===== src/rtl/vga_pkg.sv =====
// Shared types and constants for the VGA pixel compositor.
package vga_pkg;

  typedef enum logic [1:0] {
    BG_SOLID   = 2'd0,
    BG_CHECKER = 2'd1,
    BG_BARS    = 2'd2
  } bg_mode_t;

  localparam logic [1:0] CFG_BG       = 2'd0;
  localparam logic [1:0] CFG_BG_ALT   = 2'd1;
  localparam logic [1:0] CFG_MODE     = 2'd2;
  localparam logic [1:0] CFG_LAYER_EN = 2'd3;

  // One bit per channel {r,g,b}; each bit is replicated across the channel width.
  localparam logic [2:0] RESET_BG_RGB     = 3'b100;
  localparam logic [2:0] RESET_BG_ALT_RGB = 3'b000;

  localparam int PIX_LATENCY = 2;

endpackage


===== src/rtl/layer_priority_sel.sv =====
// Combinational sprite priority select: lowest set index wins, plus an overlap flag.
module layer_priority_sel #(
  parameter int NUM_LAYERS = 4,
  parameter int COLOR_W    = 4
) (
  input  logic [NUM_LAYERS-1:0]           active,
  input  logic [NUM_LAYERS*3*COLOR_W-1:0] rgb,
  output logic                            hit,
  output logic [3*COLOR_W-1:0]            win_rgb,
  output logic                            multi
);

  localparam int RGB_W = 3*COLOR_W;
  localparam logic [NUM_LAYERS-1:0] ONE = NUM_LAYERS'(1);

  // Scan from the top down so the lowest active index is written last.
  always_comb begin
    hit     = 1'b0;
    win_rgb = '0;
    for (int i = NUM_LAYERS-1; i >= 0; i--) begin
      if (active[i]) begin
        hit     = 1'b1;
        win_rgb = rgb[i*RGB_W +: RGB_W];
      end
    end
  end

  // Clearing the lowest set bit leaves something only if two or more were set.
  assign multi = |(active & (active - ONE));

endmodule


===== src/rtl/vga_compositor.sv =====
// Sprite/background pixel compositor with frame-synchronous config and collision reporting.
module vga_compositor
  import vga_pkg::*;
#(
  parameter int NUM_LAYERS = 4,
  parameter int COLOR_W    = 4
) (
  input  logic                            clk_25mhz,
  input  logic                            reset_n,
  input  logic [9:0]                      hcount,
  input  logic [9:0]                      vcount,
  input  logic                            display_en_in,
  input  logic                            hsync_in,
  input  logic                            vsync_in,
  input  logic                            frame_start_in,
  input  logic [NUM_LAYERS-1:0]           layer_active,
  input  logic [NUM_LAYERS*3*COLOR_W-1:0] layer_rgb,
  input  logic                            cfg_we,
  input  logic [1:0]                      cfg_addr,
  input  logic [3*COLOR_W-1:0]            cfg_data,
  output logic [COLOR_W-1:0]              vga_r,
  output logic [COLOR_W-1:0]              vga_g,
  output logic [COLOR_W-1:0]              vga_b,
  output logic                            vga_hsync,
  output logic                            vga_vsync,
  output logic [NUM_LAYERS-1:0]           collision_mask,
  output logic                            collision_valid
);

  localparam int RGB_W = 3*COLOR_W;
  localparam logic [RGB_W-1:0] BG_RST = {{COLOR_W{RESET_BG_RGB[2]}},
                                         {COLOR_W{RESET_BG_RGB[1]}},
                                         {COLOR_W{RESET_BG_RGB[0]}}};
  localparam logic [RGB_W-1:0] ALT_RST = {{COLOR_W{RESET_BG_ALT_RGB[2]}},
                                          {COLOR_W{RESET_BG_ALT_RGB[1]}},
                                          {COLOR_W{RESET_BG_ALT_RGB[0]}}};

  logic [RGB_W-1:0]      bg_pend, bg_act, alt_pend, alt_act;
  bg_mode_t              mode_pend, mode_act, mode_wr;
  logic [NUM_LAYERS-1:0] en_pend, en_act;

  logic [NUM_LAYERS-1:0] masked;
  logic                  sel_hit, sel_multi;
  logic [RGB_W-1:0]      sel_rgb, bg_pix;

  logic                  s1_hit, s1_de, s1_hs, s1_vs;
  logic [RGB_W-1:0]      s1_win, s1_bg, s2_rgb;
  logic                  s2_hs, s2_vs;
  logic [NUM_LAYERS-1:0] coll_acc, coll_now;

  // Mode code 3 has no meaning and is folded into SOLID at write time.
  always_comb begin
    case (cfg_data[1:0])
      2'd1:    mode_wr = BG_CHECKER;
      2'd2:    mode_wr = BG_BARS;
      default: mode_wr = BG_SOLID;
    endcase
  end

  // Commit reads the pending copy's old value, so a same-cycle write waits a frame.
  always_ff @(posedge clk_25mhz or negedge reset_n) begin
    if (!reset_n) begin
      bg_pend   <= BG_RST;
      alt_pend  <= ALT_RST;
      mode_pend <= BG_SOLID;
      en_pend   <= '1;
      bg_act    <= BG_RST;
      alt_act   <= ALT_RST;
      mode_act  <= BG_SOLID;
      en_act    <= '1;
    end else begin
      if (frame_start_in) begin
        bg_act   <= bg_pend;
        alt_act  <= alt_pend;
        mode_act <= mode_pend;
        en_act   <= en_pend;
      end
      if (cfg_we) begin
        case (cfg_addr)
          CFG_BG:       bg_pend   <= cfg_data;
          CFG_BG_ALT:   alt_pend  <= cfg_data;
          CFG_MODE:     mode_pend <= mode_wr;
          CFG_LAYER_EN: en_pend   <= cfg_data[NUM_LAYERS-1:0];
          default:      ;
        endcase
      end
    end
  end

  assign masked = layer_active & en_act;

  layer_priority_sel #(
    .NUM_LAYERS (NUM_LAYERS),
    .COLOR_W    (COLOR_W)
  ) u_sel (
    .active  (masked),
    .rgb     (layer_rgb),
    .hit     (sel_hit),
    .win_rgb (sel_rgb),
    .multi   (sel_multi)
  );

  always_comb begin
    bg_pix = bg_act;
    case (mode_act)
      BG_CHECKER: if (hcount[4] ^ vcount[4]) bg_pix = alt_act;
      BG_BARS:    bg_pix = {{COLOR_W{hcount[9]}}, {COLOR_W{hcount[8]}}, {COLOR_W{hcount[7]}}};
      default:    ;
    endcase
  end

  // Two-stage pixel pipeline; syncs idle high through both stages.
  always_ff @(posedge clk_25mhz or negedge reset_n) begin
    if (!reset_n) begin
      s1_hit <= 1'b0;
      s1_win <= '0;
      s1_bg  <= '0;
      s1_de  <= 1'b0;
      s1_hs  <= 1'b1;
      s1_vs  <= 1'b1;
      s2_rgb <= '0;
      s2_hs  <= 1'b1;
      s2_vs  <= 1'b1;
    end else begin
      s1_hit <= sel_hit;
      s1_win <= sel_rgb;
      s1_bg  <= bg_pix;
      s1_de  <= display_en_in;
      s1_hs  <= hsync_in;
      s1_vs  <= vsync_in;
      s2_rgb <= !s1_de ? '0 : (s1_hit ? s1_win : s1_bg);
      s2_hs  <= s1_hs;
      s2_vs  <= s1_vs;
    end
  end

  assign vga_r     = s2_rgb[3*COLOR_W-1:2*COLOR_W];
  assign vga_g     = s2_rgb[2*COLOR_W-1:COLOR_W];
  assign vga_b     = s2_rgb[COLOR_W-1:0];
  assign vga_hsync = s2_hs;
  assign vga_vsync = s2_vs;

  assign coll_now = (display_en_in && sel_multi) ? masked : '0;

  always_ff @(posedge clk_25mhz or negedge reset_n) begin
    if (!reset_n) begin
      coll_acc        <= '0;
      collision_mask  <= '0;
      collision_valid <= 1'b0;
    end else if (frame_start_in) begin
      collision_mask  <= coll_acc | coll_now;
      coll_acc        <= '0;
      collision_valid <= 1'b1;
    end else begin
      coll_acc        <= coll_acc | coll_now;
      collision_valid <= 1'b0;
    end
  end

endmodule


===== config.mk =====
export PLATFORM = asap7
export DESIGN_NAME = vga_compositor
export DESIGN_NICKNAME = d
export VERILOG_FILES = /design/src/rtl/vga_pkg.sv /design/src/rtl/layer_priority_sel.sv /design/src/rtl/vga_compositor.sv
export SDC_FILE = /design/constraint.sdc
export NUM_CORES = 1
export LEC_CHECK = 0
export ABC_CLOCK_PERIOD_IN_PS = 190
export BUFFER_PORTS_ARGS = -buffer_cell BUFx4_ASAP7_75t_R
export CORE_ASPECT_RATIO = 1.5
export CORE_MARGIN = 0.5
export CORE_UTILIZATION = 45
export CORNER = BC
export CTS_CLUSTER_DIAMETER = 20
export DETAILED_ROUTE_END_ITERATION = 16
export GPL_TIMING_DRIVEN = 0
export PLACE_DENSITY = 0.68
export SYNTH_ARGS = -nofsm -noshare
export SYNTH_HDL_FRONTEND = slang
export SYNTH_SLANG_ARGS = --single-unit

===== constraint.sdc =====
# times in ps, capacitances in fF
create_clock -name clk_25mhz -period 190 [get_ports clk_25mhz]
set_input_delay 9.5 -clock clk_25mhz [delete_from_list [all_inputs] [get_ports clk_25mhz]]
set_output_delay 9.5 -clock clk_25mhz [all_outputs]
set_load 1 [all_outputs]

===== asap7_excerpts/config.mk =====
# From asap7/config.mk (excerpt)
# A value set with ?= is a default, which the design's own settings replace.
export DONT_USE_CELLS          = *x1p*_ASAP7* *xp*_ASAP7*
export DONT_USE_CELLS          += SDF* ICG*
export PLACE_DENSITY ?= 0.60
export MIN_ROUTING_LAYER       ?= M2
export MIN_CLK_ROUTING_LAYER   ?= M4
export MAX_ROUTING_LAYER       ?= M7

===== asap7_excerpts/tech.lef =====
# From asap7/lef/asap7_tech_1x_201209.lef (excerpt)
LAYER M2
  TYPE ROUTING ;
  DIRECTION HORIZONTAL ;
  WIDTH 0.018 ;
  PITCH 0.045 0.036 ;
END M2
LAYER M3
  TYPE ROUTING ;
  DIRECTION VERTICAL ;
  PITCH 0.036 ;
  WIDTH 0.018 ;
END M3
LAYER M4
  TYPE ROUTING ;
  DIRECTION HORIZONTAL ;
  PITCH 0.048 ;
  WIDTH 0.024 ;
END M4
LAYER M5
  TYPE ROUTING ;
  DIRECTION VERTICAL ;
  PITCH 0.048 ;
  WIDTH 0.024 ;
END M5
LAYER M6
  TYPE ROUTING ;
  DIRECTION HORIZONTAL ;
  PITCH 0.064 ;
  WIDTH 0.032 ;
END M6
LAYER M7
  TYPE ROUTING ;
  DIRECTION VERTICAL ;
  PITCH 0.064 ;
  WIDTH 0.032 ;
  TYPE ROUTING ;
  DIRECTION VERTICAL ;
END M7
# From asap7/lef/asap7sc7p5t_28_R_1x_220121a.lef (excerpt)
SITE asap7sc7p5t
  CLASS CORE ;
  SIZE 0.054 BY 0.270 ;
END asap7sc7p5t

===== asap7_excerpts/setRC.tcl =====
# From asap7/setRC.tcl (excerpt)
# Resistance in kohm and capacitance in fF, per um of wire. Final timing uses extracted values instead.
set_layer_rc -layer M2 -resistance 4.62311E-02 -capacitance 1.84542E-01
set_layer_rc -layer M3 -resistance 3.63251E-02 -capacitance 1.53955E-01
set_layer_rc -layer M4 -resistance 2.03083E-02 -capacitance 1.89434E-01
set_layer_rc -layer M5 -resistance 1.93005E-02 -capacitance 1.71593E-01
set_layer_rc -layer M6 -resistance 1.18619E-02 -capacitance 1.76146E-01
set_layer_rc -layer M7 -resistance 1.25311E-02 -capacitance 1.47030E-01
set_wire_rc -signal -resistance 3.23151E-02 -capacitance 1.73323E-01
set_wire_rc -clock -resistance 5.13971E-02 -capacitance 1.44549E-01

===== asap7_excerpts/cells.lib =====
/* Parts of the Liberty data used for synthesis and timing (excerpt, values as in the source).
   Cells: for some kinds of gate, the type with the most total area after synthesis (run 1). It also
   covers part of the worst setup path after synthesis (run 1). Some of that path's arcs have their
   delay table, with only the index points near the path's slews and loads. Of an arc's conditions,
   only those that set its delay on the path are kept. All files have the units and conditions of
   the first. Other cells, attributes and tables are omitted. */
/* asap7/lib/NLDM/asap7sc7p5t_AO_RVT_FF_nldm_211120.lib.gz */
library (asap7sc7p5t_AO_RVT_FF_nldm_211120) {
  delay_model : table_lookup;
  capacitive_load_unit (1,ff);
  leakage_power_unit : "1pW";
  time_unit : "1ps";
  voltage_unit : "1V";
  input_threshold_pct_fall : 50;
  input_threshold_pct_rise : 50;
  nom_temperature : 0;
  nom_voltage : 0.77;
  output_threshold_pct_fall : 50;
  output_threshold_pct_rise : 50;
  slew_lower_threshold_pct_fall : 10;
  slew_lower_threshold_pct_rise : 10;
  slew_upper_threshold_pct_fall : 90;
  slew_upper_threshold_pct_rise : 90;
  operating_conditions (PVT_0P77V_0C) {
    process : 1;
    temperature : 0;
    voltage : 0.77;
  }
  lu_table_template (delay_template_7x7_x1) {
    variable_1 : input_net_transition;
    variable_2 : total_output_net_capacitance;
  }
  cell (AO21x1_ASAP7_75t_R) {
    area : 0.08748;
    leakage_power () {
      value : 82.0151;
    }
    pin (Y) {
      direction : output;
      function : "(A1 * A2) + (B)";
      timing () {
        related_pin : "A2";
        timing_sense : positive_unate;
        timing_type : combinational;
        cell_rise (delay_template_7x7_x1) {
          index_1 ("20, 40");
          index_2 ("0.72, 1.44, 2.88");
          values ( \
            "15.9433, 18.2661, 22.3658", \
            "18.6427, 20.9522, 25.113" \
          );
        }
      }
    }
    pin (A1) {
      direction : input;
      capacitance : 0.620008;
      rise_capacitance : 0.620008;
      fall_capacitance : 0.611597;
    }
    pin (A2) {
      direction : input;
      capacitance : 0.634173;
      rise_capacitance : 0.634173;
      fall_capacitance : 0.634001;
    }
    pin (B) {
      direction : input;
      capacitance : 0.634463;
      rise_capacitance : 0.626818;
      fall_capacitance : 0.634463;
    }
  }
}
/* asap7/lib/NLDM/asap7sc7p5t_INVBUF_RVT_FF_nldm_220122.lib.gz */
library (asap7sc7p5t_INVBUF_RVT_FF_nldm_211120) {
  lu_table_template (delay_template_7x7_x1) {
    variable_1 : input_net_transition;
    variable_2 : total_output_net_capacitance;
  }
  cell (BUFx2_ASAP7_75t_R) {
    area : 0.0729;
    pin (Y) {
      direction : output;
      function : "A";
      timing () {
        related_pin : "A";
        timing_sense : positive_unate;
        timing_type : combinational;
        cell_rise (delay_template_7x7_x1) {
          index_1 ("10, 20");
          index_2 ("5.76, 11.52");
          values ( \
            "20.7855, 28.5441", \
            "23.4934, 31.2509" \
          );
        }
      }
    }
    pin (A) {
      direction : input;
      capacitance : 0.577042;
      rise_capacitance : 0.577042;
      fall_capacitance : 0.576706;
    }
  }
  cell (INVx1_ASAP7_75t_R) {
    area : 0.04374;
    pin (Y) {
      direction : output;
      function : "!A";
      timing () {
        related_pin : "A";
        timing_sense : negative_unate;
        timing_type : combinational;
        cell_rise (delay_template_7x7_x1) {
          index_1 ("10, 20");
          index_2 ("1.44, 2.88");
          values ( \
            "8.77241, 12.5882", \
            "11.5546, 16.0743" \
          );
        }
      }
    }
    pin (A) {
      direction : input;
      capacitance : 0.683716;
      rise_capacitance : 0.683678;
      fall_capacitance : 0.683716;
    }
  }
}
/* asap7/lib/NLDM/asap7sc7p5t_OA_RVT_FF_nldm_211120.lib.gz */
library (asap7sc7p5t_OA_RVT_FF_nldm_211120) {
  lu_table_template (delay_template_7x7_x1) {
    variable_1 : input_net_transition;
    variable_2 : total_output_net_capacitance;
  }
  cell (OA211x2_ASAP7_75t_R) {
    area : 0.11664;
    leakage_power () {
      value : 109.87;
    }
    pin (Y) {
      direction : output;
      function : "(A1 * B * C) + (A2 * B * C)";
    }
    pin (A1) {
      direction : input;
      capacitance : 0.541166;
      rise_capacitance : 0.536639;
      fall_capacitance : 0.541166;
    }
    pin (A2) {
      direction : input;
      capacitance : 0.570419;
      rise_capacitance : 0.570067;
      fall_capacitance : 0.570419;
    }
    pin (B) {
      direction : input;
      capacitance : 0.437017;
      rise_capacitance : 0.437017;
      fall_capacitance : 0.430291;
    }
    pin (C) {
      direction : input;
      capacitance : 0.447261;
      rise_capacitance : 0.447261;
      fall_capacitance : 0.439142;
    }
  }
  cell (OA222x2_ASAP7_75t_R) {
    area : 0.17496;
    pin (Y) {
      direction : output;
      function : "(A1 * B1 * C1) + (A1 * B1 * C2) + (A1 * B2 * C1) + (A1 * B2 * C2) + (A2 * B1 * C1) + (A2 * B1 * C2) + (A2 * B2 * C1) + (A2 * B2 * C2)";
      timing () {
        related_pin : "B1";
        timing_sense : positive_unate;
        timing_type : combinational;
        when : "(!A1 * A2 * !B2 * !C1 * C2)";
        cell_rise (delay_template_7x7_x1) {
          index_1 ("5, 10");
          index_2 ("1.44, 2.88, 5.76");
          values ( \
            "24.9347, 28.0001, 33.0154", \
            "25.9021, 28.9805, 33.9869" \
          );
        }
      }
    }
    pin (A1) {
      direction : input;
      capacitance : 0.652848;
      rise_capacitance : 0.652653;
      fall_capacitance : 0.652848;
    }
    pin (A2) {
      direction : input;
      capacitance : 0.609361;
      rise_capacitance : 0.601483;
      fall_capacitance : 0.609361;
    }
    pin (B1) {
      direction : input;
      capacitance : 0.608128;
      rise_capacitance : 0.608128;
      fall_capacitance : 0.601265;
    }
    pin (B2) {
      direction : input;
      capacitance : 0.56258;
      rise_capacitance : 0.561227;
      fall_capacitance : 0.56258;
    }
    pin (C1) {
      direction : input;
      capacitance : 0.611638;
      rise_capacitance : 0.611638;
      fall_capacitance : 0.604465;
    }
    pin (C2) {
      direction : input;
      capacitance : 0.578249;
      rise_capacitance : 0.577228;
      fall_capacitance : 0.578249;
    }
  }
}
/* asap7/lib/NLDM/asap7sc7p5t_SIMPLE_RVT_FF_nldm_211120.lib.gz */
library (asap7sc7p5t_SIMPLE_RVT_FF_nldm_250407) {
  lu_table_template (delay_template_7x7) {
    variable_1 : input_net_transition;
    variable_2 : total_output_net_capacitance;
  }
  cell (AND2x2_ASAP7_75t_R) {
    area : 0.08748;
    cell_leakage_power : 91.3895;
    leakage_power () {
      value : 91.3895;
    }
    pin (Y) {
      direction : output;
      function : "(A * B)";
      timing () {
        related_pin : "A";
        timing_sense : positive_unate;
        timing_type : combinational;
        cell_rise (delay_template_7x7) {
          index_1 ("10, 20");
          index_2 ("2.88, 5.76, 11.52");
          values ( \
            "18.1461, 22.4705, 30.3905", \
            "19.9057, 24.2429, 32.1739" \
          );
        }
      }
    }
    pin (A) {
      direction : input;
      capacitance : 0.565527;
      rise_capacitance : 0.565527;
      fall_capacitance : 0.554236;
    }
    pin (B) {
      direction : input;
      capacitance : 0.577011;
      rise_capacitance : 0.576139;
      fall_capacitance : 0.577011;
    }
  }
}
/* asap7/lib/NLDM/asap7sc7p5t_SEQ_RVT_FF_nldm_220123.lib */
library (asap7sc7p5t_SEQ_RVT_FF_nldm_220123) {
  lu_table_template (delay_template_7x7) {
    variable_1 : input_net_transition;
    variable_2 : total_output_net_capacitance;
  }
  cell (DFFASRHQNx1_ASAP7_75t_R) {
    area : 0.37908;
    leakage_power () {
      value : 190.671;
    }
    pin (QN) {
      direction : output;
      function : "IQN";
      timing () {
        related_pin : "CLK";
        timing_sense : non_unate;
        timing_type : rising_edge;
        cell_fall (delay_template_7x7) {
          index_1 ("5, 10");
          index_2 ("0.72, 1.44");
          values ( \
            "36.5224, 40.4407", \
            "38.0546, 41.9779" \
          );
        }
      }
    }
    pin (CLK) {
      direction : input;
      capacitance : 0.503152;
      rise_capacitance : 0.503152;
      fall_capacitance : 0.502958;
    }
    pin (D) {
      direction : input;
      capacitance : 0.623429;
      rise_capacitance : 0.623429;
      fall_capacitance : 0.620511;
    }
    pin (RESETN) {
      direction : input;
      capacitance : 0.802909;
      rise_capacitance : 0.802909;
      fall_capacitance : 0.800303;
    }
    pin (SETN) {
      direction : input;
      capacitance : 1.16446;
      rise_capacitance : 1.16211;
      fall_capacitance : 1.16446;
    }
    ff (IQN,IQNN) {
      clear : "!SETN";
      clocked_on : "CLK";
      next_state : "!D";
      preset : "!RESETN";
    }
  }
}

== Yosys cells after proc, flatten, opt, wreduce, memory -nomap -nowiden ==
Cells that the tools add are included.
W data, S select, Z words.
Storage, ports and cells
  bits in registers: 111
  input port bits: 93
  output and inout bits: 19
  word-level logic and storage cells: 55
Cells by class
  add/subtract/negate cells: 1
  equal/unequal tests: 7
  multiplexer cells: 16
  bitwise operators: 4
  reduce and logical (&&, ||, !) cells: 7
Operator list (number)
  $mux W12: 7
  $pmux W12 S2: 1
  $and A4 B4 Y4: 2
  $eq A2 B2 Y1 const B: 4
  $mux W4: 2
  $reduce_and A2 Y1: 4
  $eq A2 B1 Y1 const B: 3
  $mux W1: 5
  $or A4 B4 Y4: 1
  $pmux W2 S2: 1
  $reduce_or A4 Y1: 1
  $sub A4 B1 Y4 const B: 1
  $logic_not A2 Y1: 1
  $logic_and A1 B1 Y1: 1
  $xor A1 B1 Y1: 1

== Logic depth before layout (Yosys ltp) ==
Gate-level depths: netlist (run 1).
  depth in word-level cells: 8
  mapped depth: 6
  mapped depth without buffers: 4

== By module ==
From an unflattened synthesis (run 1), not the netlist that was laid out.
Unflattened totals
  cell total of the unflattened synthesis: 525
  area, all modules: 79.578 um^2
By module, submodules not included
  vga_compositor: times used 1, cells an instance 462, area each 72.871 um^2, sequential area each 42.078 um^2
  layer_priority_sel: times used 1, cells an instance 63, area each 6.707 um^2, sequential area each 0.000 um^2

== Worst setup path before layout (run 1) ==
OpenSTA, ideal clock, no wires.
  path kind: flip-flop to flip-flop
  start point: reg en_act[2]
  end point: reg s1_win[0]
  library setup time: 14.8 ps
  arrival: 131.7 ps
  required time: 175.2 ps
  slack: 43.4 ps
  cell stages (with the launch flop): 6
  buffers on the path: 1
  period minus slack after synthesis: 146.6 ps
  cell sequence: DFFASRHQNx1 -> INVx1 -> AND2x2 -> BUFx2 -> AO21x1 -> OA222x2
Between the ends
  word-level cells in the longest chain between the ends: 4
Ends and longest elaborated chain
  from (decl): line vga_compositor.sv:40  | logic [NUM_LAYERS-1:0] en_pend, en_act;
  from (signal assigned): line vga_compositor.sv:76  | en_act <= en_pend;
  $and A4 B4 Y4: line vga_compositor.sv:90  | assign masked = layer_active & en_act;
  $mux W12 (3 in series): line layer_priority_sel.sv:21  | if (active[i]) begin
  net sel_rgb[0]: line vga_compositor.sv:44  | logic [RGB_W-1:0] sel_rgb, bg_pix;
  to (signal assigned): line vga_compositor.sv:126  | s1_win <= sel_rgb;
  to (decl): line vga_compositor.sv:47  | logic [RGB_W-1:0] s1_win, s1_bg, s2_rgb;
The timed path passes the listed nets, and every way through them passes these cells.
A chain may end at the register's enable or synchronous reset.

== Worst setup path after layout (run 1) ==
  start point: reg en_act[2]
  end point: reg s1_win[4]
Same word-level chain as after synthesis.

== The excerpt's cells in the synthesized netlist (run 1) ==
Cells by type
  DFFASRHQNx1: number 111, area 42.078 um^2
  OA211x2: number 38, area 4.432 um^2
  AO21x1: number 45, area 3.937 um^2
  AND2x2: number 41, area 3.587 um^2
  INVx1: number 51, area 2.231 um^2
  OA222x2: number 12, area 2.100 um^2
  BUFx2: number 20, area 1.458 um^2
  types not in the excerpt (17): number 144, area 14.784 um^2
  all cells: number 462, area 74.606 um^2

== Slew, load and delay along the worst setup path after synthesis (run 1) ==
OpenSTA, ideal clock, no wires.
Launch
  path kind: flip-flop to flip-flop
  clock arrival at the launching flip-flop: 0.0 ps
Arcs
  DFFASRHQNx1: arc CLK -> QN, edges rise -> fall, input slew 0.0 ps, load 1.22 fF, cell delay 37.7 ps
  INVx1: arc A -> Y, edges fall -> rise, input slew 17.7 ps, load 1.64 fF, cell delay 11.5 ps
  AND2x2: arc A -> Y, edges rise -> rise, input slew 14.4 ps, load 3.72 fF, cell delay 20.2 ps
  BUFx2: arc A -> Y, edges rise -> rise, input slew 15.1 ps, load 6.27 fF, cell delay 22.8 ps
  AO21x1: arc A2 -> Y, edges rise -> rise, input slew 21.6 ps, load 0.61 fF, cell delay 15.8 ps
  OA222x2: arc B1 -> Y, edges rise -> rise, input slew 7.5 ps, load 0.62 fF, cell delay 23.7 ps
End of the path
  arrival: 131.7 ps
  required time: 175.2 ps
  slack: 43.4 ps

==> impl_results.md, run 1 <==
- Post-Synthesis Cells: between 400 and 500
- R2R setup slack: 10 ps
- Overall die height: 16.8 um
- Endpoint required time on the critical path: about 230 ps
- CP endpoint kind: register
- Clock Root Buffer: BUFx4
- Global-route wire length before repair: roughly 2400 um
- Clock tree from TritonCTS: done
- Minimum clock period after layout: 180 ps
- Number of distinct standard cells referenced by the synthesized netlist: 24
- Die area: between 150 and 200 um^2
- Final setup viols: 0
- Skew-Pair Late Insertion Delay: 52 ps
- Max stage delay cell, worst path: DFFASRHQNx1
- Chain of cells forming the critical path: INVx1 -> AND2x2 -> BUFx3 -> AO21x1 -> OA222x2 -> BUFx2
- Fillers: between 800 and 900
- Sum of overflow across all layers after global routing: 0
- Critical path type: register to register
- Simple-Gate Fraction of Synth Area: ~16%
- Largest net degree at the start of global routing: 112
- Remaining antenna violation count after routing: 0
- Worst slew margin relative to its limit: 13.7%
- Fraction of layout instances using a drive strength above 1: a little under half
- Detailed Route Iter0 Violations: 164
- Slew Viols, Final: 0
- Main synth FF type: DFFASRHQNx1
- Worst reg2reg path endpoint: s1_win[4]$_DFF_PN0_
- Area post-placement: approximately 93 um^2
- Total track usage: 9.57%
- IO Pins: 112
- Top cell type's share of synthesized area: 56.4%
- Average cell area after synthesis: 0.161 um^2
- Final hold slack: -3.93 ps
- Inserted Diodes: 0
- Standard-cell row count: 58
- Leading cell types by total area after synthesis: DFFASRHQNx1 (56%), OA211x2 (5.9%), AO21x1 (5.3%), AND2x2 (4.8%), AOI21x1 (3.9%)
- Synth top cells by count: DFFASRHQNx1 (111), INVx1 (51), AO21x1 (45)
- Wire length on M2: 469 um
- Largest area contributor in the synthesized netlist: DFFASRHQNx1
- Final routed DRC violation total: 0
- Routed via count divided by cell count: 5.77
- Number of CTS-inserted buffers: 9
- Crit path buf inv count: 3
- Net count reported at finish: between 800 and 900
- Final total negative setup slack: 0 ps
- Final critical-path share of the clock period: a little over nine tenths
- Origin of the worst setup path: en_act[2]$_DFFE_PN1P_
- Violations in the final reports: hold timing
- Layout Area Growth over Synthesis: 39.2%
- Register bit total from synthesis: 111
- Routed wire length on M3: between 800 and 900 um
- PD cells: 21,300 nW/um^2
- Async S/R FF share, synth: 100%
- Area fraction in compound gates after synthesis: 20.5%
- H-tree level count: 3
- Routed wire length: 1450 um
- Hold Fails Final Rpt: 3
- Flip-flop and latch area: between 40 and 50 um^2
- Number of detailed-routing iterations run before antenna repair: 3
- Number of buffers added for setup after CTS: 0
- Static Leak: 0.0489 uW
- Crit start category: register
- Post-DR wirelength/cell: 1.57 um
- Largest delay contributor family on the critical path: buffers and inverters
- Slew at the pin with the worst max-slew slack: 276 ps
- Result of the run: finished with violations
- Delay of the slowest cell on the worst path: about 46 ps
- Width of the die: roughly 12 um
- Post-layout instance area: 104 um^2
- Unrepaired setup endpoints after global routing: false
- Post-synthesis share of cell area spent on xor and xnor gates: 0.235%
- M4 routed WL: 90 um
- Reg2reg path depth: 6
- Clock transition at path regs: 26 ps
- Maximum ir drop on the vdd rail: 7.44 mV
- Mapped cell area: between 70 and 80 um^2
- Final worst clock skew: 5.44 ps
- Area of the core: 163 um^2
- Max-Cap Viols: 0
- Overall power: 2210 uW
- Number of global-route vias before repair: about 5,300
- Detailed-placement wirelength estimate: 1070 um
- Most frequent cell after synthesis: DFFASRHQNx1
- Number of vias after detailed routing: between 5,000 and 6,000
- Launch point of the worst reg-to-reg path: en_act[2]$_DFFE_PN1P_
- Maximum count of clock buffers along a single path: 2
- Number of input and output port buffers inserted: 96
- Arrival time at the worst endpoint: 217 ps
- Area share of fa/ha/maj cells after synthesis: 0%
- Effective utilization at floorplan: 45.7%
- Total area of multi-input combinational cells: 27.6 um^2
- Syn. warnings: 1
- Max Fclk: around 5500 MHz
- Largest fanout on the critical path: 10
- Final weighted congestion in routability-driven placement: roughly 0.53
- CTS sink cnt: 111
- Path class of the lowest-slack min-delay path: input port to asynchronous set/reset pin
- Sequential cell area fraction in the yosys report: 56.4%
- Combinational family with the most area after synthesis: compound AO/OA/AOI/OAI gates
[kinds of logic after synthesis]
family                    after synthesis
AOI/OAI and AO/OA                     137
xor gates and xnor gates                1
buffers and inverters                  81
DFF                                   111
other                                   1
and+or+nand+nor                       131
[per-stage QoR]
stage	cells	util (%)	hold WS [ps]	worst slack [ps]
after floorplan	572	-	-16.3	43.4
after global placement	784	56.7	15.8	27.7
after detailed placement	784	56.7	16.0	27.1
after CTS	920	63.4	0.825	7.49
after global routing	924	63.6	1.16	5.09
final	924	63.6	-3.93	9.55
[per-layer routing]
layer,vias up,share of wire [%],GRT usage [%]
M4,54,6.2,2.24
M2,2921,32,18.3
M1,2120,-,-
M3,234,58,22.8
M5,0,3.2,2.92
M6,0,0,0
M7,-,0,0
[repair_timing]
item / 4_1_cts / 5_1_grt
hold buffers: 120 / 4
gates resized for setup: 0 / 1
endpoints found under the hold margin: 69 / 7
setup endpoints to repair: 0 / 1
[final cells by class]
| class | instances | share of cell area [%] |
|---|---|---|
| tie | 111 | 4.68 |
| clock inverter | 6 | 1.07 |
| inverter | 51 | 2.15 |
| timing repair buffer | 220 | 18.1 |
| multi-input combinational | 269 | 26.5 |
| clock buffer | 10 | 1.05 |
| buffer | 30 | 2.60 |
| sequential | 111 | 40.5 |
| tap | 116 | 3.26 |
[tightest hold or removal path, stage by stage]
cell and delay [ps]:
BUFx2 10, BUFx2 11, BUFx4 52
[layout by cell type (no fill, tap or decap), drive strengths merged]
cell type / instances
AO21: 45
OA222: 12
XNOR2: 1
NOR2: 41
OAI21: 1
AOI21: 25
OA22: 2
OA211: 38
INV: 55
AND2: 41
AO32: 2
AO22: 2
NAND2: 25
OA21: 10
AND3: 7
OR4: 1
CKINVDC: 2
BUF: 260
DFFASRHQN: 111
OR3: 16
TIEHI: 111
[worst max path at each step]
stage	to	slack, ps	cells past startpoint
floorplan	s1_win[0]$_DFF_PN0_	43	5
global placement	s1_win[6]$_DFF_PN0_	28	5
detailed placement	s1_win[4]$_DFF_PN0_	27	5
CTS	s1_win[4]$_DFF_PN0_	7	6
global route	s1_win[4]$_DFF_PN0_	5	6
finish	s1_win[4]$_DFF_PN0_	10	6
[where the power goes]
part           leakage (uW)  switching, uW  internal, uW  total, uW
registers            0.0129           90.8           931       1020
clock network       0.00139            317           170        486
logic                0.0345            299           405        704
[registers in the layout, indices dropped and copies added, names as in the netlist, 4 cells and up]
| register | cells |
|---|---|
| alt_pend | 12 |
| collision_mask | 4 |
| s2_rgb | 12 |
| coll_acc | 4 |
| en_act | 4 |
| en_pend | 4 |
| alt_act | 12 |
| bg_pend | 12 |
| s1_win | 12 |
| s1_bg | 12 |
| bg_act | 12 |
Power figures use the tool's default switching activity.
==> run 2: changes to the inputs <==
--- a/config.mk
+++ b/config.mk
@@ -8,3 +8,3 @@
 export ABC_CLOCK_PERIOD_IN_PS = 190
-export BUFFER_PORTS_ARGS = -buffer_cell BUFx4_ASAP7_75t_R
+export BUFFER_PORTS_ARGS = -buffer_cell BUFx2_ASAP7_75t_R
 export CORE_ASPECT_RATIO = 1.5
@@ -17,2 +17,3 @@
 export PLACE_DENSITY = 0.68
+export REMOVE_ABC_BUFFERS = 1
 export SYNTH_ARGS = -nofsm -noshare
==> constraint.sdc (replaced) <==
# times in ps, capacitances in fF
create_clock -name clk_25mhz -period 190 [get_ports clk_25mhz]
set_input_delay 38 -clock clk_25mhz [delete_from_list [all_inputs] [get_ports clk_25mhz]]
set_output_delay 38 -clock clk_25mhz [all_outputs]
set_load 1 [all_outputs]
==> impl_results.md, run 2 (synthesized netlist as in run 1, its figures left out) <==
- Final weighted congestion in routability-driven placement: 0.525 (-1.1%)
- Net count reported at finish: 777 (-13%)
- IO Pins: 112 (unchanged)
- Standard-cell row count: 58 (unchanged)
- Final worst clock skew: 3.87 ps (-1.56 ps)
- Final routed DRC violation total: 0 (unchanged)
- Post-layout instance area: 92.4 um^2 (-11%)
- Layout Area Growth over Synthesis: 23.9%
- Final setup viols: 0 (unchanged)
- Overall die height: 16.8 um (unchanged)
- Global-route track usage on M2: 17.0% (-1.3 points)
- Number of CTS-inserted buffers: 9 (unchanged)
- Most Used Layer, Global Route: M3
- Fraction of M4 tracks used by global routing: 2.10% (-0.14 points)
- Total track usage: 8.12% (-1.4 points)
- Die area: 193 um^2 (unchanged)
- Hold Fails Final Rpt: 0 (-3)
- Largest net degree at the start of global routing: 47 (-58%)
- Number of detailed-routing iterations run before antenna repair: 4 (+1)
- M3 Usage GRT: 18.0% (-4.8 points)
- Fillers: 892 (+1.9%)
- Origin of the worst setup path: frame_start_in
- Width of the die: 11.5 um (unchanged)
- Fin util: 56.6% (-7.0 points)
- Clock tree from TritonCTS: done
- Path class of the lowest-slack min-delay path: input port to register
- Result of the run: finished clean
- Remaining antenna violation count after routing: 0 (unchanged)
- Launch point of the worst reg-to-reg path: mode_act[1]$_DFFE_PN0P_
- Minimum clock period after layout: 184 ps (+3.56 ps)
- Clock Root Buffer: BUFx4
- Max Fclk: 5430 MHz (-1.9%)
- Area post-placement: 87.8 um^2 (-5.2%)
- Slew at the pin with the worst max-slew slack: 158 ps (-118 ps)
- Number of global-route vias before repair: 4,708 (-11%)
- Endpoint required time on the critical path: 235 ps (+9 ps)
- H-tree level count: 3 (unchanged)
- Maximum ir drop on the vdd rail: 7.87 mV (+5.9%)
- Detailed Route Iter0 Violations: 121 (-26%)
- Worst reg2reg path endpoint: s1_bg[11]$_DFF_PN0_
- Worst hold path startpoint: layer_rgb[18]
- Critical path type: input port to register
- Number of input and output port buffers inserted: 96 (unchanged)
- Most used cells in the layout excluding fill and tap cells: BUFx2 (125), DFFASRHQNx1 (111), TIEHIx1 (111), INVx1 (50), AO21x1 (45)
- Fraction of layout instances using a drive strength above 1: 38.2% (-8.9 points)
- Commonest non-fill, non-tap cell in the layout: BUFx2
- CP endpoint kind: register
- Global-route wire length before repair: 2070 um (-14%)
- Crit start category: input port
- Routed wire length: 1240 um (-15%)
- Arrival time at the worst endpoint: 229 ps (+12 ps)
- Unrepaired setup endpoints after global routing: false
- Detailed-placement wirelength estimate: 923 um (-14%)
- R2R setup slack: 16 ps (+6 ps)
- Worst slew margin relative to its limit: 50.7% (+37 points)
- Maximum count of clock buffers along a single path: 2 (unchanged)
- Area of the core: 163 um^2 (unchanged)
- PD cells: 22,500 nW/um^2 (+5.9%)
- Routed via count divided by cell count: 6.00 (+4.1%)
- Post-DR wirelength/cell: 1.54 um (-2.1%)
- Reg2reg path depth: 3 (-3)
- Static Leak: 0.0407 uW (-17%)
- Final critical-path share of the clock period: 96.8% (+1.9 points)
- Inserted Diodes: 0 (unchanged)
- Number of vias after detailed routing: 4,834 (-9.3%)
- Slew Viols, Final: 0 (unchanged)
- Clock transition at path regs: 24 ps (-2 ps)
- Effective utilization at floorplan: 45.7% (unchanged)
- Largest fanout on the critical path: 46 (+36)
- CTS sink cnt: 111 (unchanged)
- Sum of overflow across all layers after global routing: 0 (unchanged)
- Skew-Pair Late Insertion Delay: 50 ps (-2 ps)
- Critical Path End: coll_acc[2]$_DFF_PN0_
- Max-Cap Viols: 0 (unchanged)
run 2: how the worst min path moves through the flow:
stage | depth (start not counted) | slack (ps) | to
3_3_place_gp | 1 | 31 | vga_hsync$_DFF_PN1_
3_5_place_dp | 1 | 32 | vga_hsync$_DFF_PN1_
5_1_grt | 2 | 0.2 | s1_win[9]$_DFF_PN0_
2_1_floorplan | 0 | 12 | bg_act[10]$_DFFE_PN1P_
4_1_cts | 2 | 0.05 | s1_de$_DFF_PN0_
6_report | 2 | 4 | s1_win[6]$_DFF_PN0_
run 2: power breakdown:
| group | internal (uW) | leakage [uW] | total (uW) | switching [uW] |
|---|---|---|---|---|
| Clock | 192 | 0.00142 | 487 | 294 |
| Combinational | 306 | 0.0264 | 568 | 262 |
| Sequential | 928 | 0.0129 | 1030 | 101 |
run 2: metrics by stage:
stage	hold slack (ps)	TNS, ps	power [uW]	setup WS [ps]	instances
after global routing	0.219	0	2160	2.00	805
after detailed placement	31.9	-3177	1600	-122	756
after floorplan	12.2	-141	1460	-12.9	542
final	3.58	0	2080	5.99	805
after global placement	31.4	-3921	1590	-121	754
after CTS	0.0520	0	2090	3.00	791
run 2: worst max-delay path: stages:
cell,delay (ps)
BUFx2,57
INVx4,50
AND2x2,32
AO32x1,23
run 2: repair_timing:
item / CTS / global route
hold buffers: 16 / 14
resized for setup: 3 / 1
endpoints found under the hold margin: 39 / 15
setup buffers: 3 / 0
gates cloned: 0 / 0
setup endpoints to repair: 42 / 2
run 2: metal layers:
| layer | wire length [um] | part of all wire (%) |
|---|---|---|
| M2 | 448 | 36 |
| M3 | 682 | 55 |
| M4 | 71 | 5.7 |
| M5 | 37 | 3.0 |
| M6 | 0 | 0 |
| M7 | 0 | 0 |
run 2: area by class of cell:
class                   instances  area [um^2]  area share, %
flip-flops and latches        111         42.1           45.5
clock inverters                 5        0.671          0.726
repair buffers                131         10.2           11.1
tie cells                     111         4.86           5.25
multi-input cells             269         27.6           29.9
inverters                      51         2.27           2.46
clock buffers                  11         1.33           1.44
well taps                     116         3.38           3.66
==> run 3: changes to the inputs <==
- ABC_CLOCK_PERIOD_IN_PS: 190 -> 230
- clock period: 190 -> 230 ps (I/O delays scaled with it)
==> impl_results.md, run 3 (synthesized netlist as in run 1, its figures left out) <==
- IO Pins: 112 (unchanged)
- Maximum ir drop on the vdd rail: 6.39 mV (-19%)
- Post-DR wirelength/cell: 1.59 um (+3.0%)
- Final total negative setup slack: 0 ps (unchanged)
- Clock tree from TritonCTS: done
- Critical path type: input port to register
- Largest delay contributor family on the critical path: buffers and inverters
- Final hold slack: 3.14 ps (-0.442 ps)
- Area of the core: 163 um^2 (unchanged)
- Total track usage: 8.08% (-0.036 points)
- Final critical-path share of the clock period: 96.1%
- H-tree level count: 3 (unchanged)
- Overall die height: 16.8 um (unchanged)
- Arrival time at the worst endpoint: 266 ps (+37 ps)
- Inserted Diodes: 0 (unchanged)
- Final weighted congestion in routability-driven placement: 0.525 (unchanged)
- Global-route wire length before repair: 2060 um (-0.68%)
- Maximum count of clock buffers along a single path: 2 (unchanged)
- Reg2reg path depth: 3 (unchanged)
- Effective utilization at floorplan: 45.7% (unchanged)
- Fraction of layout instances using a drive strength above 1: 35.3% (-2.9 points)
- PD cells: 18,900 nW/um^2 (-16%)
- Worst slew margin relative to its limit: 50.8% (+0.17 points)
- Remaining antenna violation count after routing: 0 (unchanged)
- Delay of the slowest cell on the worst path: 77 ps (+20 ps)
- Number of CTS-inserted buffers: 9 (unchanged)
- Endpoint required time on the critical path: 275 ps (+40 ps)
- Number of vias after detailed routing: 4,720 (-2.4%)
- Largest fanout on the critical path: 46 (unchanged)
- Clock Root Buffer: BUFx4
- Final setup viols: 0 (unchanged)
- Routed via count divided by cell count: 6.08 (+1.3%)
- Sum of overflow across all layers after global routing: 0 (unchanged)
- Instance count on the critical path: 4 (unchanged)
- Skew-Pair Late Insertion Delay: 50 ps (about the same)
- Fillers: 894 (+0.22%)
- Crit start category: input port
- Number of detailed-routing iterations run before antenna repair: 4 (unchanged)
- Largest net degree at the start of global routing: 47 (unchanged)
- Slew Viols, Final: 0 (unchanged)
- Hold Fails Final Rpt: 0 (unchanged)
- Width of the die: 11.5 um (unchanged)
- Path class of the lowest-slack min-delay path: input port to asynchronous set/reset pin
- Die area: 193 um^2 (unchanged)
- Crit path buf inv count: 2 (unchanged)
- Routed wire length: 1230 um (-0.73%)
- Standard-cell row count: 58 (unchanged)
- Unrepaired setup endpoints after global routing: false
- Clock transition at path regs: 23 ps (about the same)
- Max stage delay cell, worst path: INVx2
- Area post-placement: 87.8 um^2 (unchanged)
- Result of the run: finished clean
- Number of input and output port buffers inserted: 96 (unchanged)
- Max-Cap Viols: 0 (unchanged)
- Max Fclk: 4520 MHz
- Chain of cells forming the critical path: BUFx2 -> INVx2 -> AND2x2 -> AO32x1
- Layout Area Growth over Synthesis: 20.8%
- Static Leak: 0.0392 uW (-3.6%)
- CTS sink cnt: 111 (unchanged)
- Slew at the pin with the worst max-slew slack: 157 ps (-0.540 ps)
- Final routed DRC violation total: 0 (unchanged)
- Net count reported at finish: 748 (-3.7%)
- CP endpoint kind: register
- Detailed Route Iter0 Violations: 127 (+5.0%)
- Final worst clock skew: 3.89 ps (+0.0173 ps)
- Minimum clock period after layout: about 220 ps
- Number of global-route vias before repair: 4,661 (-1.0%)
- Most used cells in the layout excluding fill and tap cells: DFFASRHQNx1 (111), TIEHIx1 (111), BUFx2 (98), INVx1 (50), AO21x1 (45)
- Post-layout instance area: 90.1 um^2 (-2.5%)
- Detailed-placement wirelength estimate: 923 um (unchanged)
## run 3: cell count changes in the layout (fill, tap and decap cells not counted), sizes merged
cell	before	now
BUF	142	113
## run 3: final cells by class
cell class              instances  area, um^2  area share, %
multi-input cells             269        27.6           30.6
tie cells                     111        4.86           5.39
clock buffers                  11        1.33           1.47
flip-flops and latches        111        42.1           46.7
well taps                     116        3.38           3.75
inverters                      51        2.25           2.49
clock inverters                 5       0.671          0.744
repair buffers                102        8.02           8.90
## run 3: path summary, 6_finish.rpt
kind | startpoint | endpoint | slack (ps)
max | frame_start_in | coll_acc[2]$_DFF_PN0_ | 9
min | reset_n | bg_pend[3]$_DFFE_PN0P_ | 3
max reg2reg | mode_act[0]$_DFFE_PN0P_ | s1_bg[10]$_DFF_PN0_ | 28
min reg2reg | s1_hs$_DFF_PN1_ | vga_hsync$_DFF_PN1_ | 30
max in group asynchronous | reset_n | s1_bg[8]$_DFF_PN0_ | 132
min in group clk_25mhz | hsync_in | s1_hs$_DFF_PN1_ | 5
## run 3: metal layers
metal,global-route usage [%],vias to the layer above,wire [um]
M1,-,1824,-
M2,16.8,2628,435
M3,17.8,213,673
M4,2.22,55,80
M5,2.67,0,40
M6,0,0,0
M7,0,-,0
## run 3: repair_timing
| item | 4_1_cts | 5_1_grt |
|---|---|---|
| endpoints found under the hold margin | 3 | 0 |
| setup buffers | 1 | 0 |
| hold buffers | 3 | 0 |
| resized for setup | 1 | 0 |
| endpoints found under the setup margin | 40 | 0 |
## run 3: power by group
group / switching [uW] / internal (uW)
clock: 243 / 159
combinational: 207 / 242
sequential: 88.7 / 767
total: 538 / 1170
## run 3: metrics by stage
step | power, uW | utilization [%] | std cells | worst slack, ps
6_report | 1710 | 55.2 | 776 | 8.94
5_1_grt | 1770 | 55.2 | 776 | 1.93
4_1_cts | 1720 | 55.2 | 776 | 15.6
3_5_place_dp | 1320 | 53.8 | 756 | -90.2
3_3_place_gp | 1310 | 53.4 | 754 | -89.2
2_1_floorplan | 1200 | - | 542 | 27.1
